`src/rtl/instr_sequencer_if.sv`:
```
`default_nettype none
// ============================================================================
// Module      : instr_sequencer_if
// Description : Instruction-memory and data-memory handshake bundle between
//               the instruction sequencer (master) and the memories (slave).
// Revision    : 1.0 - initial release
// ============================================================================
interface instr_sequencer_if #(
    parameter int PC_W = 8
);
    // Instruction fetch channel
    logic            imem_req;
    logic [PC_W-1:0] imem_addr;
    logic [7:0]      imem_rdata;
    logic            imem_ack;

    // Data access channel
    logic            dmem_req;
    logic            dmem_we;
    logic            dmem_ack;

    modport master (
        output imem_req,
        output imem_addr,
        input  imem_rdata,
        input  imem_ack,
        output dmem_req,
        output dmem_we,
        input  dmem_ack
    );

    modport slave (
        input  imem_req,
        input  imem_addr,
        output imem_rdata,
        output imem_ack,
        input  dmem_req,
        input  dmem_we,
        output dmem_ack
    );
endinterface
`default_nettype wire

```
`src/rtl/instr_sequencer.sv`:
```
`default_nettype none
// ============================================================================
// Module      : instr_sequencer
// Description : Multi-cycle control FSM around the 8-bit opcode decoder.
//               Fetches an opcode, classifies the decoder's one-hot result,
//               steps ALU / data memory / register-file enables and advances
//               the PC. One instruction in flight.
// Options     : SEQ_TIMEOUT_EN - when defined, FETCH/MEM give up after
//               TIMEOUT_CYC cycles without an ack and enter FAULT. The
//               TIMEOUT_CYC parameter only exists in that build.
// Revision    : 1.0 - initial release
// ============================================================================
module instr_sequencer #(
    parameter int              PC_W        = 8,
    parameter logic [PC_W-1:0] RESET_PC    = '0,
    parameter logic [26:0]     LOAD_MASK   = 27'h0000002,
    parameter logic [26:0]     STORE_MASK  = 27'h0000004,
    parameter logic [26:0]     BRANCH_MASK = 27'h0078000,
    parameter logic [26:0]     HALT_MASK   = 27'h0000001
`ifdef SEQ_TIMEOUT_EN
    ,
    parameter int              TIMEOUT_CYC = 16
`endif
) (
    input  logic                 clk,
    input  logic                 rst_n,
    input  logic                 start,
    instr_sequencer_if.master    bus,
    output logic [7:0]           opcode_out,
    input  logic [26:0]          dec_y,
    output logic                 alu_en,
    input  logic                 br_taken,
    input  logic [PC_W-1:0]      br_target,
    output logic                 rf_we,
    output logic                 retire,
    output logic [PC_W-1:0]      pc,
    output logic                 busy,
    output logic                 halted,
    output logic                 fault
);

    localparam logic [2:0] c_IDLE   = 3'd0;
    localparam logic [2:0] c_FETCH  = 3'd1;
    localparam logic [2:0] c_DECODE = 3'd2;
    localparam logic [2:0] c_EXEC   = 3'd3;
    localparam logic [2:0] c_MEM    = 3'd4;
    localparam logic [2:0] c_WB     = 3'd5;
    localparam logic [2:0] c_HALT   = 3'd6;
    localparam logic [2:0] c_FAULT  = 3'd7;

    localparam logic [PC_W-1:0] c_PC_ONE  = {{(PC_W-1){1'b0}}, 1'b1};
    localparam logic [26:0]     c_DEC_ONE = 27'd1;

    logic [2:0]      r_state;
    logic [2:0]      w_state_next;
    logic [PC_W-1:0] r_pc;
    logic [PC_W-1:0] w_pc_inc;
    logic [7:0]      r_ir;
    logic            r_is_store;
    logic            r_is_branch;

    logic            w_onehot;
    logic            w_dec_halt;
    logic            w_dec_load;
    logic            w_dec_store;
    logic            w_dec_branch;
    logic            w_branch_exec;
    logic            w_retire;
    logic            w_tmo_expire;

    // A legal decode has exactly one bit set: nonzero and clearing the
    // lowest set bit leaves nothing behind.
    assign w_onehot     = (dec_y != 27'd0) && ((dec_y & (dec_y - c_DEC_ONE)) == 27'd0);
    assign w_dec_halt   = |(dec_y & HALT_MASK);
    assign w_dec_load   = |(dec_y & LOAD_MASK);
    assign w_dec_store  = |(dec_y & STORE_MASK);
    assign w_dec_branch = |(dec_y & BRANCH_MASK);

    assign w_pc_inc      = r_pc + c_PC_ONE;
    assign w_branch_exec = (r_state == c_EXEC) && r_is_branch;
    assign w_retire      = w_branch_exec
                         || ((r_state == c_MEM) && r_is_store && bus.dmem_ack)
                         || (r_state == c_WB);

`ifdef SEQ_TIMEOUT_EN
    localparam int                 c_TMO_W    = $clog2(TIMEOUT_CYC + 1);
    localparam logic [c_TMO_W-1:0] c_TMO_LAST = c_TMO_W'(TIMEOUT_CYC - 1);

    logic [c_TMO_W-1:0] r_tmo_cnt;
    logic               w_waiting;

    assign w_waiting = (r_state == c_FETCH) || (r_state == c_MEM);

    // Count cycles spent waiting for an ack; restart on every state change
    always_ff @(posedge clk or negedge rst_n) begin
        if (!rst_n) begin
            r_tmo_cnt <= '0;
        end else if (!w_waiting || (w_state_next != r_state)) begin
            r_tmo_cnt <= '0;
        end else begin
            r_tmo_cnt <= r_tmo_cnt + 1'b1;
        end
    end

    // Expiry only matters when no ack arrives; the FSM checks ack first
    assign w_tmo_expire = w_waiting && (r_tmo_cnt == c_TMO_LAST);
`else
    assign w_tmo_expire = 1'b0;
`endif

    // Next-state selection; HALT and FAULT only leave through reset
    always_comb begin
        w_state_next = r_state;
        case (r_state)
            c_IDLE: begin
                if (start) w_state_next = c_FETCH;
            end
            c_FETCH: begin
                if (bus.imem_ack)       w_state_next = c_DECODE;
                else if (w_tmo_expire)  w_state_next = c_FAULT;
            end
            c_DECODE: begin
                if (!w_onehot)                        w_state_next = c_FAULT;
                else if (w_dec_halt)                  w_state_next = c_HALT;
                else if (w_dec_load || w_dec_store)   w_state_next = c_MEM;
                else                                  w_state_next = c_EXEC;
            end
            c_EXEC: begin
                w_state_next = r_is_branch ? c_FETCH : c_WB;
            end
            c_MEM: begin
                if (bus.dmem_ack)       w_state_next = r_is_store ? c_FETCH : c_WB;
                else if (w_tmo_expire)  w_state_next = c_FAULT;
            end
            c_WB: begin
                w_state_next = c_FETCH;
            end
            default: begin
                w_state_next = r_state;
            end
        endcase
    end

    // State register
    always_ff @(posedge clk or negedge rst_n) begin
        if (!rst_n) begin
            r_state <= c_IDLE;
        end else begin
            r_state <= w_state_next;
        end
    end

    // Program counter: branch target or sequential increment on retire
    always_ff @(posedge clk or negedge rst_n) begin
        if (!rst_n) begin
            r_pc <= RESET_PC;
        end else if (w_branch_exec) begin
            r_pc <= br_taken ? br_target : w_pc_inc;
        end else if (w_retire) begin
            r_pc <= w_pc_inc;
        end
    end

    // Instruction register captures the opcode when the fetch completes
    always_ff @(posedge clk or negedge rst_n) begin
        if (!rst_n) begin
            r_ir <= 8'h00;
        end else if ((r_state == c_FETCH) && bus.imem_ack) begin
            r_ir <= bus.imem_rdata;
        end
    end

    // Remember the instruction class so EXEC/MEM need not re-sample dec_y
    always_ff @(posedge clk or negedge rst_n) begin
        if (!rst_n) begin
            r_is_store  <= 1'b0;
            r_is_branch <= 1'b0;
        end else if (r_state == c_DECODE) begin
            r_is_store  <= w_dec_store;
            r_is_branch <= w_dec_branch;
        end
    end

    assign bus.imem_req  = (r_state == c_FETCH);
    assign bus.imem_addr = r_pc;
    assign bus.dmem_req  = (r_state == c_MEM);
    assign bus.dmem_we   = (r_state == c_MEM) && r_is_store;

    assign opcode_out = r_ir;
    assign alu_en     = (r_state == c_EXEC);
    assign rf_we      = (r_state == c_WB);
    assign retire     = w_retire;
    assign pc         = r_pc;
    assign busy       = (r_state != c_IDLE) && (r_state != c_HALT) && (r_state != c_FAULT);
    assign halted     = (r_state == c_HALT);
    assign fault      = (r_state == c_FAULT);

endmodule
`default_nettype wire

```
`src/flat_wrapper.sv`:
```
// flat-port wrapper written by rule: the top's interface ports become plain ports
module instr_sequencer_flat 
#(
    parameter int              PC_W        = 8,
    parameter logic [PC_W-1:0] RESET_PC    = '0,
    parameter logic [26:0]     LOAD_MASK   = 27'h0000002,
    parameter logic [26:0]     STORE_MASK  = 27'h0000004,
    parameter logic [26:0]     BRANCH_MASK = 27'h0078000,
    parameter logic [26:0]     HALT_MASK   = 27'h0000001

)
  (clk, rst_n, start, opcode_out, dec_y, alu_en, br_taken, br_target, rf_we, retire, pc, busy, halted, fault, bus_imem_req, bus_imem_addr, bus_imem_rdata, bus_imem_ack, bus_dmem_req, bus_dmem_we, bus_dmem_ack);
  instr_sequencer_if #(.PC_W(PC_W)) bus_i ();
  input  logic clk;
  input  logic rst_n;
  input  logic start;
  output logic [7:0] opcode_out;
  input  logic [26:0] dec_y;
  output logic alu_en;
  input  logic br_taken;
  input  logic [PC_W-1:0] br_target;
  output logic rf_we;
  output logic retire;
  output logic [PC_W-1:0] pc;
  output logic busy;
  output logic halted;
  output logic fault;
  output wire logic [$bits(bus_i.imem_req)-1:0] bus_imem_req;
  output wire logic [$bits(bus_i.imem_addr)-1:0] bus_imem_addr;
  input wire logic [$bits(bus_i.imem_rdata)-1:0] bus_imem_rdata;
  input wire logic [$bits(bus_i.imem_ack)-1:0] bus_imem_ack;
  output wire logic [$bits(bus_i.dmem_req)-1:0] bus_dmem_req;
  output wire logic [$bits(bus_i.dmem_we)-1:0] bus_dmem_we;
  input wire logic [$bits(bus_i.dmem_ack)-1:0] bus_dmem_ack;
  assign bus_imem_req = bus_i.imem_req;
  assign bus_imem_addr = bus_i.imem_addr;
  assign bus_i.imem_rdata = bus_imem_rdata;
  assign bus_i.imem_ack = bus_imem_ack;
  assign bus_dmem_req = bus_i.dmem_req;
  assign bus_dmem_we = bus_i.dmem_we;
  assign bus_i.dmem_ack = bus_dmem_ack;
  instr_sequencer #(.PC_W(PC_W), .RESET_PC(RESET_PC), .LOAD_MASK(LOAD_MASK), .STORE_MASK(STORE_MASK), .BRANCH_MASK(BRANCH_MASK), .HALT_MASK(HALT_MASK)) u_core (.clk(clk), .rst_n(rst_n), .start(start), .bus(bus_i), .opcode_out(opcode_out), .dec_y(dec_y), .alu_en(alu_en), .br_taken(br_taken), .br_target(br_target), .rf_we(rf_we), .retire(retire), .pc(pc), .busy(busy), .halted(halted), .fault(fault));
endmodule
```
`config.mk`:
```
export PLATFORM = asap7
export DESIGN_NAME = instr_sequencer_flat
export DESIGN_NICKNAME = d
export VERILOG_FILES = /design/src/rtl/instr_sequencer_if.sv /design/src/rtl/instr_sequencer.sv /design/src/flat_wrapper.sv
export SDC_FILE = /design/constraint.sdc
export NUM_CORES = 1
export LEC_CHECK = 0
export BUFFER_PORTS_ARGS = -buffer_cell BUFx2_ASAP7_75t_R
export CORE_ASPECT_RATIO = 2
export CORE_UTILIZATION = 53
export CORNER = BC
export DETAILED_ROUTE_END_ITERATION = 8
export HOLD_SLACK_MARGIN = 2.0
export PLACE_DENSITY = 0.87
export SYNTH_ARGS = -nofsm -noshare
export SYNTH_HDL_FRONTEND = slang
export SYNTH_SLANG_ARGS = --single-unit
```
`constraint.sdc`:
```
# times in ps, capacitances in fF
create_clock -name clk -period 392 [get_ports clk]
set_input_delay 0 -clock clk [delete_from_list [all_inputs] [get_ports clk]]
set_output_delay 0 -clock clk [all_outputs]
set_load 0.5 [all_outputs]
```
==> results.py, run 1 <==
metrics = {
    "power": {
        "pwr_density_cell_nw_per_um2": 15990,
        "p_seq_share_pct": 30.6,
        "pwr-share-clk_pct": 9.1,
        "p_int_uw": 361.5,
        "ir_drop_v": 0.005834,
        "netSwitchingFraction_pct": 37.74,
        "p_switching_uw": 219.1,
        "power.leakage_uw": 0.01929,
        "p_comb_share_pct": 60.2,
    },
    "grt": {
        "grt_pass1_vias": 2463,
        "gr-usage-all-layers_pct": 10.40,
        "grt_pass1_wl_mm": 1.057,
        "grt-ovfl-total": 0,
        "grt_max_degree": 22,
    },
    "route": {
        "drcViolationCount": 0,
        "drtIter0Drc": 71,
        "vias": 2474,
        "avgViaCountPerCell": 6.005,
        "antenna_left": 0,
        "post_drt_wl_per_cell_um": 1.590,
        "drt-pass1-iter-count": 4,
        "wl_um": 655,
    },
    "yosys": {
        "postSynthCellCount": 204,
        "ys_seq_elements": 21,
        "synth_comb_area_leader": "simple AND/OR/NAND/NOR gates",
        "synth_area_um2": 24.71,
        "synth_compound_area_share_pct": 26.02,
        "async_flop_share_pct": 100.0,
        "syn_area_per_cell_um2": 0.1211,
        "synth_cell_types": 34,
        "synth_seq_area_share_pct": 32.21,
        "synth-adder-area-share_pct": 1.062,
        "ys.flop_type": "DFFASRHQNx1",
        "yosys_warnings": 1,
        "synth-xor-area-share_pct": 0.6490,
        "synth-simple-area-share_pct": 30.21,
    },
    "finish": {
        "final_cell_mix": "132 x BUFx2, 28 x INVx1, 21 x AO21x1, 21 x DFFASRHQNx1, 21 x TIEHIx1",
        "final_common_cell": "BUFx2",
        "final_nets": 392,
        "diodes": 0,
        "finalInstanceArea_um2": 36.32,
        "post_route_cells_drive_above_1_share_pct": 53.80,
        "syn2layout_area_growth_pct": 46.96,
    },
    "critical_path": {
        "path_class": "reg2reg",
        "crit_arrival_ps": 284,
        "slowest_delay_ps": 71,
        "r2r-start": "u_core.r_state[0]",
        "crit_family": "simple AND/OR/NAND/NOR gates",
        "crit_start": "u_core.r_state[0]",
        "slowest_stage": "DFFASRHQNx1",
        "cp-end-kind": "register",
        "crit_chain": "INVx1 > OR5x1 > AND3x1 > OR2x2 > XNOR2x2 > NAND2x1 > OA21x2 > BUFx2",
        "cp-start-kind": "register",
        "crit_fanout": 11,
        "required_ps": 415,
        "crit_buf_inv": 2,
    },
    "timing": {
        "fmax_mhz": 3821,
        "hold_violations": 0,
        "fin_crit_sh_pct": 66.75,
        "setup_viol": 0,
        "rsz0062_at_grt": "false",
        "worst_pin_slew_ps": 117.4,
        "drv_slew": 0,
        "slew_headroom_pct": 63.30,
        "fin_skew_ps": 3.097,
        "finalSetupTns_ps": 0,
        "period_minus_slack_ps": 261.7,
    },
    "clock_tree": {
        "cts_root_buf": "BUFx2",
        "cts_tree": "built",
        "clkLatencyLatePin_ps": 35,
        "clock_path_buffers": 2,
        "postCtsSetupRepairBufs": 0,
        "cts_resized": 0,
        "holdBufCountCts": 48,
        "clk_pin_slew_ps": 27,
        "cts_htree_levels": 1,
        "cts_num_sinks": 21,
        "cts_buffers": 3,
    },
    "hold_path": {
        "hp-class": "in2async",
    },
    "floorplan": {
        "pin_count": 82,
        "dieWidth_um": 6.828,
        "dieHeight_um": 11.66,
        "rows": 35,
        "start_util_pct": 55.03,
        "dieArea_um2": 79.59,
        "core_um2": 44.91,
    },
    "place": {
        "io_buffers": 81,
        "place_congestion": 0.5696,
        "placed_area_um2": 32.37,
        "dp_hpwl_um": 504.3,
    },
    "outcome": {
        "status": "complete, no violations",
    },
    "run": {
        "drv_cap": 0,
    },
}
worst paths after layout:
path	to	slack (ps)	depth (start not counted)
worst min-delay path	u_core.bus.imem_addr[4]	4	4
max in group asynchronous	u_core.bus.imem_addr[6]	369	4
worst max register to register	u_core.bus.imem_addr[1]	130	8
worst max-delay path	u_core.bus.imem_addr[1]	130	8
worst min register to register	u_core.bus.imem_addr[3]	41	1
min in group clk	u_core.r_is_store	5	4
kinds of logic after synthesis:
logic type                 count (synthesis)
AOI/OAI and AO/OA                         58
xor gates and xnor gates                   1
adders and majority gates                  2
buffers and inverters                     43
DFF                                       21
other                                      1
and+or+nand+nor                           78
power groups by stage:
stage / clock network (uW) / logic, uW / registers (uW)
after detailed placement: 0 / 308 / 180
final: 53.0 / 350 / 178
after global placement: 0 / 305 / 179
after floorplan: 0 / 241 / 169
after global routing: 55.8 / 367 / 181
after CTS: 53.4 / 347 / 177
stage by stage:
stage | total power [uW] | cells | hold WS [ps] | utilization (%) | setup WS [ps]
finish | 580.7 | 412 | 3.604 | 80.88 | 130.3
global route | 603.9 | 412 | 4.212 | 80.88 | 124.3
floorplan | 409.5 | 224 | -16.90 | - | 181.9
global placement | 483.5 | 360 | 9.351 | 72.08 | 151.2
CTS | 577.7 | 412 | 3.825 | 80.88 | 134.3
detailed placement | 488.2 | 360 | 10.07 | 72.08 | 149.6
synth_stat cells (4+ instances only):
library cell | instances | share of area [%]
BUFx2 | 14 | 4.1
AO21x1 | 21 | 7.4
OR3x2 | 4 | 1.7
OA21x2 | 15 | 6.2
DFFASRHQNx1 | 21 | 32
OR4x1 | 10 | 4.1
AND3x1 | 5 | 1.8
OR2x2 | 9 | 3.2
OR4x2 | 4 | 1.9
NOR2x1 | 12 | 4.2
OR3x1 | 13 | 4.6
AND2x2 | 7 | 2.5
INVx1 | 28 | 5.0
NAND2x1 | 5 | 1.8
OR5x1 | 4 | 1.9
cell type report:
type                    instances  area (um2)
clock buffers                   4      0.4520
fillers                       198       8.588
inverters                      28       1.225
multi-input cells             139       14.32
flip-flops and latches         21       7.961
well taps                      70       2.041
tie cells                      21      0.9185
repair buffers                129       9.404
sequential cells by signal, summed over array words and instances (netlist names):
signal	flops
u_core.bus.imem_addr	8
u_core.r_state	3
u_core.r_is_store	1
u_core.r_is_branch	1
u_core.opcode_out	8
worst reg2reg max path, delay by kind of cell, from the launching register on:
| kind | cells | stage delay [ps] |
|---|---|---|
| xor gates and xnor gates | 1 | 26 |
| DFF | 1 | 71 |
| buffers and inverters | 2 | 44 |
| AOI/OAI and AO/OA | 1 | 18 |
| and+or+nand+nor | 4 | 90 |
per-layer routing:
metal | vias up | wire, um | global-route usage [%]
M1 | 976 | - | -
M2 | 1263 | 165 | 17.19
M3 | 192 | 370 | 24.20
M4 | 43 | 73 | 3.242
M5 | 0 | 45 | 5.041
M6 | 0 | 0 | 0
M7 | - | 0 | 0
(Power assumes the default switching activity.)
==> inputs of run 2 (changes only) <==
- CORE_UTILIZATION: 53 -> 50
- PLACE_DENSITY: 0.87 -> 0.83
- clock period: 392 -> 270 ps (I/O delays scaled with it)
==> run 2 against run 1 <==
  * Global-route usage shrank 0.75 points
  * Setup slack worse by 98 ps
  * Clock power increased by 46%
  * Combinational power is 46% higher
  * Critical path depth did not move
  * Core utilization down 4.5 points
  * Sequential power rose by 42%
  * Cell area rose by 0.40%
  * Non-clock buffer count increased by 1
  * Via count is 0.28% lower
  * Cell count grew 0.73%
==> results.py, run 2 (same netlist as run 1, synthesis figures left out) <==
metrics = {
    "outcome": {
        "status": "complete, no violations",
    },
    "route": {
        "drcViolationCount": 0,
        "dr_wl_m4_um": 72,
        "antenna_left": 0,
        "m2Wirelength_um": 171,
        "routed.top_layer": "M5",
        "vias": 2467,
        "drtIter0Drc": 71,
        "dr_wl_m3_um": 334,
        "post_drt_wl_per_cell_um": 1.545,
        "avgViaCountPerCell": 5.945,
        "wl_um": 641,
        "drt-pass1-iter-count": 4,
    },
    "critical_path": {
        "path_class": "reg2reg",
        "slowest_stage": "DFFASRHQNx1",
        "crit_arrival_ps": 261,
        "cp-end-kind": "register",
        "crit_fanout": 9,
        "crit_chain": "INVx1 > OR5x1 > AND3x1 > OR2x2 > XNOR2x2 > NAND2x1 > OA21x2 > BUFx2",
        "slowest_delay_ps": 60,
        "required_ps": 293,
        "cp-start-kind": "register",
    },
    "grt": {
        "grt-ovfl-total": 0,
        "grt_max_degree": 22,
        "grt_pass1_wl_mm": 1.056,
        "grt_pass1_vias": 2484,
        "gr-usage-all-layers_pct": 9.655,
    },
    "finish": {
        "final_common_cell": "BUFx2",
        "syn2layout_area_growth_pct": 47.55,
        "diodes": 0,
        "final_cells": 415,
        "post_route_cells_drive_above_1_share_pct": 53.94,
        "final_nets": 393,
        "final_cell_mix": "132 x BUFx2, 28 x INVx1, 21 x AO21x1, 21 x DFFASRHQNx1, 21 x TIEHIx1",
    },
    "floorplan": {
        "start_util_pct": 51.74,
        "core_um2": 47.76,
        "dieHeight_um": 11.94,
        "dieWidth_um": 6.971,
        "rows": 36,
        "pin_count": 82,
        "dieArea_um2": 83.25,
    },
    "clock_tree": {
        "cts_root_buf": "BUFx2",
        "clk_pin_slew_ps": 27,
        "clkLatencyLatePin_ps": 35,
        "cts_num_sinks": 21,
        "cts_tree": "built",
        "postCtsSetupRepairBufs": 0,
        "cts_buffers": 3,
        "cts_htree_levels": 1,
        "clock_path_buffers": 2,
        "cts_resized": 0,
    },
    "power": {
        "ir_drop_v": 0.009639,
        "power.leakage_uw": 0.01936,
        "pwr_density_cell_nw_per_um2": 23060,
    },
    "timing": {
        "drv_slew": 0,
        "fin_skew_ps": 2.852,
        "setup_viol": 0,
        "worst_pin_slew_ps": 114.3,
        "rsz0062_at_grt": "false",
        "fmax_mhz": 4216,
        "fin_crit_sh_pct": 87.86,
        "slew_headroom_pct": 64.28,
        "finalSetupTns_ps": 0,
        "hold_violations": 0,
        "period_minus_slack_ps": 237.2,
    },
    "place": {
        "place_congestion": 0.5927,
        "io_buffers": 81,
        "place_inst": 363,
        "dp_hpwl_um": 501.6,
    },
    "hold_path": {
        "hp-class": "in2async",
    },
    "run": {
        "drv_cap": 0,
    },
}
-- run 2: cell types whose count changed in the layout (fill, tap and decap cells not counted), sizes merged --
cell	delta
BUF	+1
-- run 2: final cells by class --
| cell class | instances | area [um2] |
|---|---|---|
| fillers | 230 | 11.30 |
| multi-input cells | 139 | 14.32 |
| well taps | 72 | 2.100 |
| clock buffers | 4 | 0.4520 |
| flip-flops and latches | 21 | 7.961 |
| tie cells | 21 | 0.9185 |
| repair buffers | 130 | 9.492 |
| inverters | 28 | 1.225 |
-- run 2: worst paths after layout --
path | startpoint | end | slack (ps) | cells past startpoint
worst max register to register | u_core.r_state[1] | u_core.bus.imem_addr[1] | 33 | 8
min in group clk | dec_y[2] | u_core.r_is_store | 4 | 4
max in group asynchronous | rst_n | u_core.opcode_out[2] | 249 | 4
worst max-delay path | u_core.r_state[1] | u_core.bus.imem_addr[1] | 33 | 8
worst min-delay path | rst_n | u_core.bus.imem_addr[4] | 3 | 4
worst min register to register | u_core.bus.imem_addr[3] | u_core.bus.imem_addr[3] | 41 | 1
-- run 2: layer usage --
| metal | global-route usage [%] | vias up |
|---|---|---|
| M2 | 16.07 | 1250 |
| M3 | 21.80 | 184 |
| M1 | - | 978 |
| M4 | 3.261 | 55 |
| M5 | 5.755 | 0 |
| M7 | 0 | - |
| M6 | 0 | 0 |
-- run 2: worst max-delay path: cells and delay by family (launching register included) --
kind | cells | cell delay (ps)
compound gates | 1 | 17
xor+xnor | 1 | 25
buf+inv | 2 | 35
flops | 1 | 60
simple gates | 4 | 86
-- run 2: power breakdown --
| group | total, uW | internal (uW) | leakage, uW | switching (uW) |
|---|---|---|---|---|
| Combinational | 510 | 290 | 0.0165 | 220 |
| Sequential | 253 | 197 | 0.00245 | 56.1 |
| Clock | 77.6 | 40.2 | 0.000359 | 37.5 |
| Total | 841 | 527 | 0.0194 | 314 |
-- run 2: stage by stage --
stage	area [um2]	utilization, %	power, uW	hold WS (ps)	worst slack, ps
final	36.46	76.34	840.7	2.652	32.79
after floorplan	25.59	-	594.5	-16.90	59.92
after CTS	36.46	76.34	840.2	3.290	35.32
after global routing	36.46	76.34	873.5	2.009	26.46
after global placement	32.51	68.07	705.6	9.416	28.88
after detailed placement	32.51	68.07	709.8	10.46	27.38
-- run 2: timing repair --
action,CTS,global route
hold buffers,48,0
endpoints found under the setup margin,0,0
hold endpoints to repair,40,0
==> inputs of run 3 (changes only) <==
- CORE_ASPECT_RATIO: 2 -> 0.75
- CTS_BUF_LIST: default -> BUFx4_ASAP7_75t_R BUFx8_ASAP7_75t_R BUFx16f_ASAP7_75t_R
==> run 3 against run 2 <==
  * Non-clock buffer count increased by 6
  * Cell area decreased by 1.3%
  * Sequential power about the same
  * Core utilization decreased by 1.0 points
  * Clock power decreased by 15%
  * Critical path type unchanged
==> results.py, run 3 (same netlist as run 1, synthesis figures left out) <==
metrics = {
    "clock_tree": {
        "clk_pin_slew_ps": 17,
        "cts_num_sinks": 21,
        "cts_root_buf": "BUFx4",
        "postCtsSetupRepairBufs": 0,
        "clock_path_buffers": 2,
        "cts_htree_levels": 1,
        "cts_buffers": 3,
        "clkLatencyLatePin_ps": 39,
        "cts_tree": "built",
        "holdBufCountCts": 54,
        "cts_resized": 0,
    },
    "route": {
        "routed.top_layer": "M5",
        "dr_wl_m3_um": 306,
        "antenna_left": 0,
        "m2Wirelength_um": 205,
        "drt-pass1-iter-count": 4,
        "vias": 2468,
        "drtIter0Drc": 45,
        "drcViolationCount": 0,
        "wl_um": 629,
        "dr_wl_m4_um": 74,
        "avgViaCountPerCell": 6.280,
        "post_drt_wl_per_cell_um": 1.601,
    },
    "grt": {
        "grt_max_degree": 22,
        "grt-ovfl-total": 0,
        "grt_pass1_wl_mm": 1.007,
        "gr-usage-all-layers_pct": 9.383,
        "grt_pass1_vias": 2359,
    },
    "power": {
        "power.leakage_uw": 0.01956,
        "ir_drop_v": 0.009119,
        "pwr_density_cell_nw_per_um2": 23300,
        "total_power_uw": 838.6,
    },
    "finish": {
        "post_route_cells_drive_above_1_share_pct": 54.73,
        "syn2layout_area_growth_pct": 45.66,
        "final_cell_mix": "135 x BUFx2, 28 x INVx1, 21 x AO21x1, 21 x DFFASRHQNx1, 21 x TIEHIx1",
        "final_common_cell": "BUFx2",
        "diodes": 0,
        "fillCellCount": 255,
        "final_cells": 393,
        "final_nets": 399,
        "seq_area_um2": 7.961,
        "multi_input_area_um2": 14.32,
    },
    "floorplan": {
        "start_util_pct": 51.71,
        "rows": 22,
        "pin_count": 82,
        "core_um2": 47.79,
        "dieWidth_um": 10.12,
        "dieArea_um2": 81.83,
        "dieHeight_um": 8.088,
    },
    "timing": {
        "fmax_mhz": 4234,
        "worst_pin_slew_ps": 120.6,
        "fin_skew_ps": 2.209,
        "drv_slew": 0,
        "finalSetupTns_ps": 0,
        "period_minus_slack_ps": 236.2,
        "fin_crit_sh_pct": 87.47,
        "hold_violations": 0,
        "setup_slack_ps": 33.84,
        "slew_headroom_pct": 62.33,
        "setup_viol": 0,
        "rsz0062_at_grt": "false",
        "holdWs_ps": 5.638,
    },
    "place": {
        "place_congestion": 0.5316,
        "dp_hpwl_um": 445.9,
        "place_inst": 335,
        "dp_slack_ps": 27.63,
        "io_buffers": 81,
    },
    "critical_path": {
        "crit_arrival_ps": 264,
        "crit_fanout": 9,
        "cp-end-kind": "register",
        "required_ps": 298,
        "cp-start-kind": "register",
        "path_class": "reg2reg",
    },
    "run": {
        "drv_cap": 0,
    },
    "hold_path": {
        "hp-class": "in2reg",
    },
    "outcome": {
        "status": "complete, no violations",
    },
}
## run 3: cell count changes in the layout (fill, tap and decap cells not counted), sizes merged
cell  delta
BUF      +5
INV      +1
## run 3: final cells by class
type	count	area share, %
Multi-Input combinational cell	139	39.77
Timing Repair Buffer	136	27.58
Sequential cell	21	22.11
Tap cell	44	3.564
Inverter	28	3.402
Tie cell	21	2.552
Clock buffer	3	0.8505
Clock inverter	1	0.1620
## run 3: where the power goes
part	internal, uW	switching [uW]	total (uW)
sequential	197	55.0	252
combinational	294	226	520
clock	28.0	37.8	65.8
total	520	319	839
## run 3: critical path, stage by stage (launching register included)
cell         delay (ps)
DFFASRHQNx1          58
INVx1                23
OR5x1                21
AND3x1               35
OR2x2                23
XNOR2x2              25
NAND2x1               7
OA21x2               17
BUFx2                13
## run 3: layer usage
| metal | global-route usage [%] | vias up |
|---|---|---|
| M7 | 0 | - |
| M6 | 0 | 0 |
| M5 | 3.992 | 0 |
| M4 | 3.333 | 49 |
| M3 | 19.71 | 190 |
| M2 | 18.65 | 1239 |
| M1 | - | 990 |
## run 3: path summary, 6_finish.rpt
kind,start,end,slack [ps],depth (start not counted)
setup / recovery,u_core.r_state[1],u_core.bus.imem_addr[1],34,8
hold reg to reg,u_core.bus.imem_addr[3],u_core.bus.imem_addr[3],42,1
hold / removal,br_taken,u_core.bus.imem_addr[6],6,4
max in group asynchronous,rst_n,u_core.opcode_out[6],239,5
setup reg to reg,u_core.r_state[1],u_core.bus.imem_addr[1],34,8
min in group asynchronous,rst_n,u_core.opcode_out[7],13,5
## run 3: per-stage QoR
| stage | util, % | cell area, um2 |
|---|---|---|
| floorplan | - | 25.59 |
| global placement | 66.32 | 31.70 |
| detailed placement | 66.32 | 31.70 |
| CTS | 75.32 | 36.00 |
| global route | 75.32 | 36.00 |
| finish | 75.32 | 36.00 |
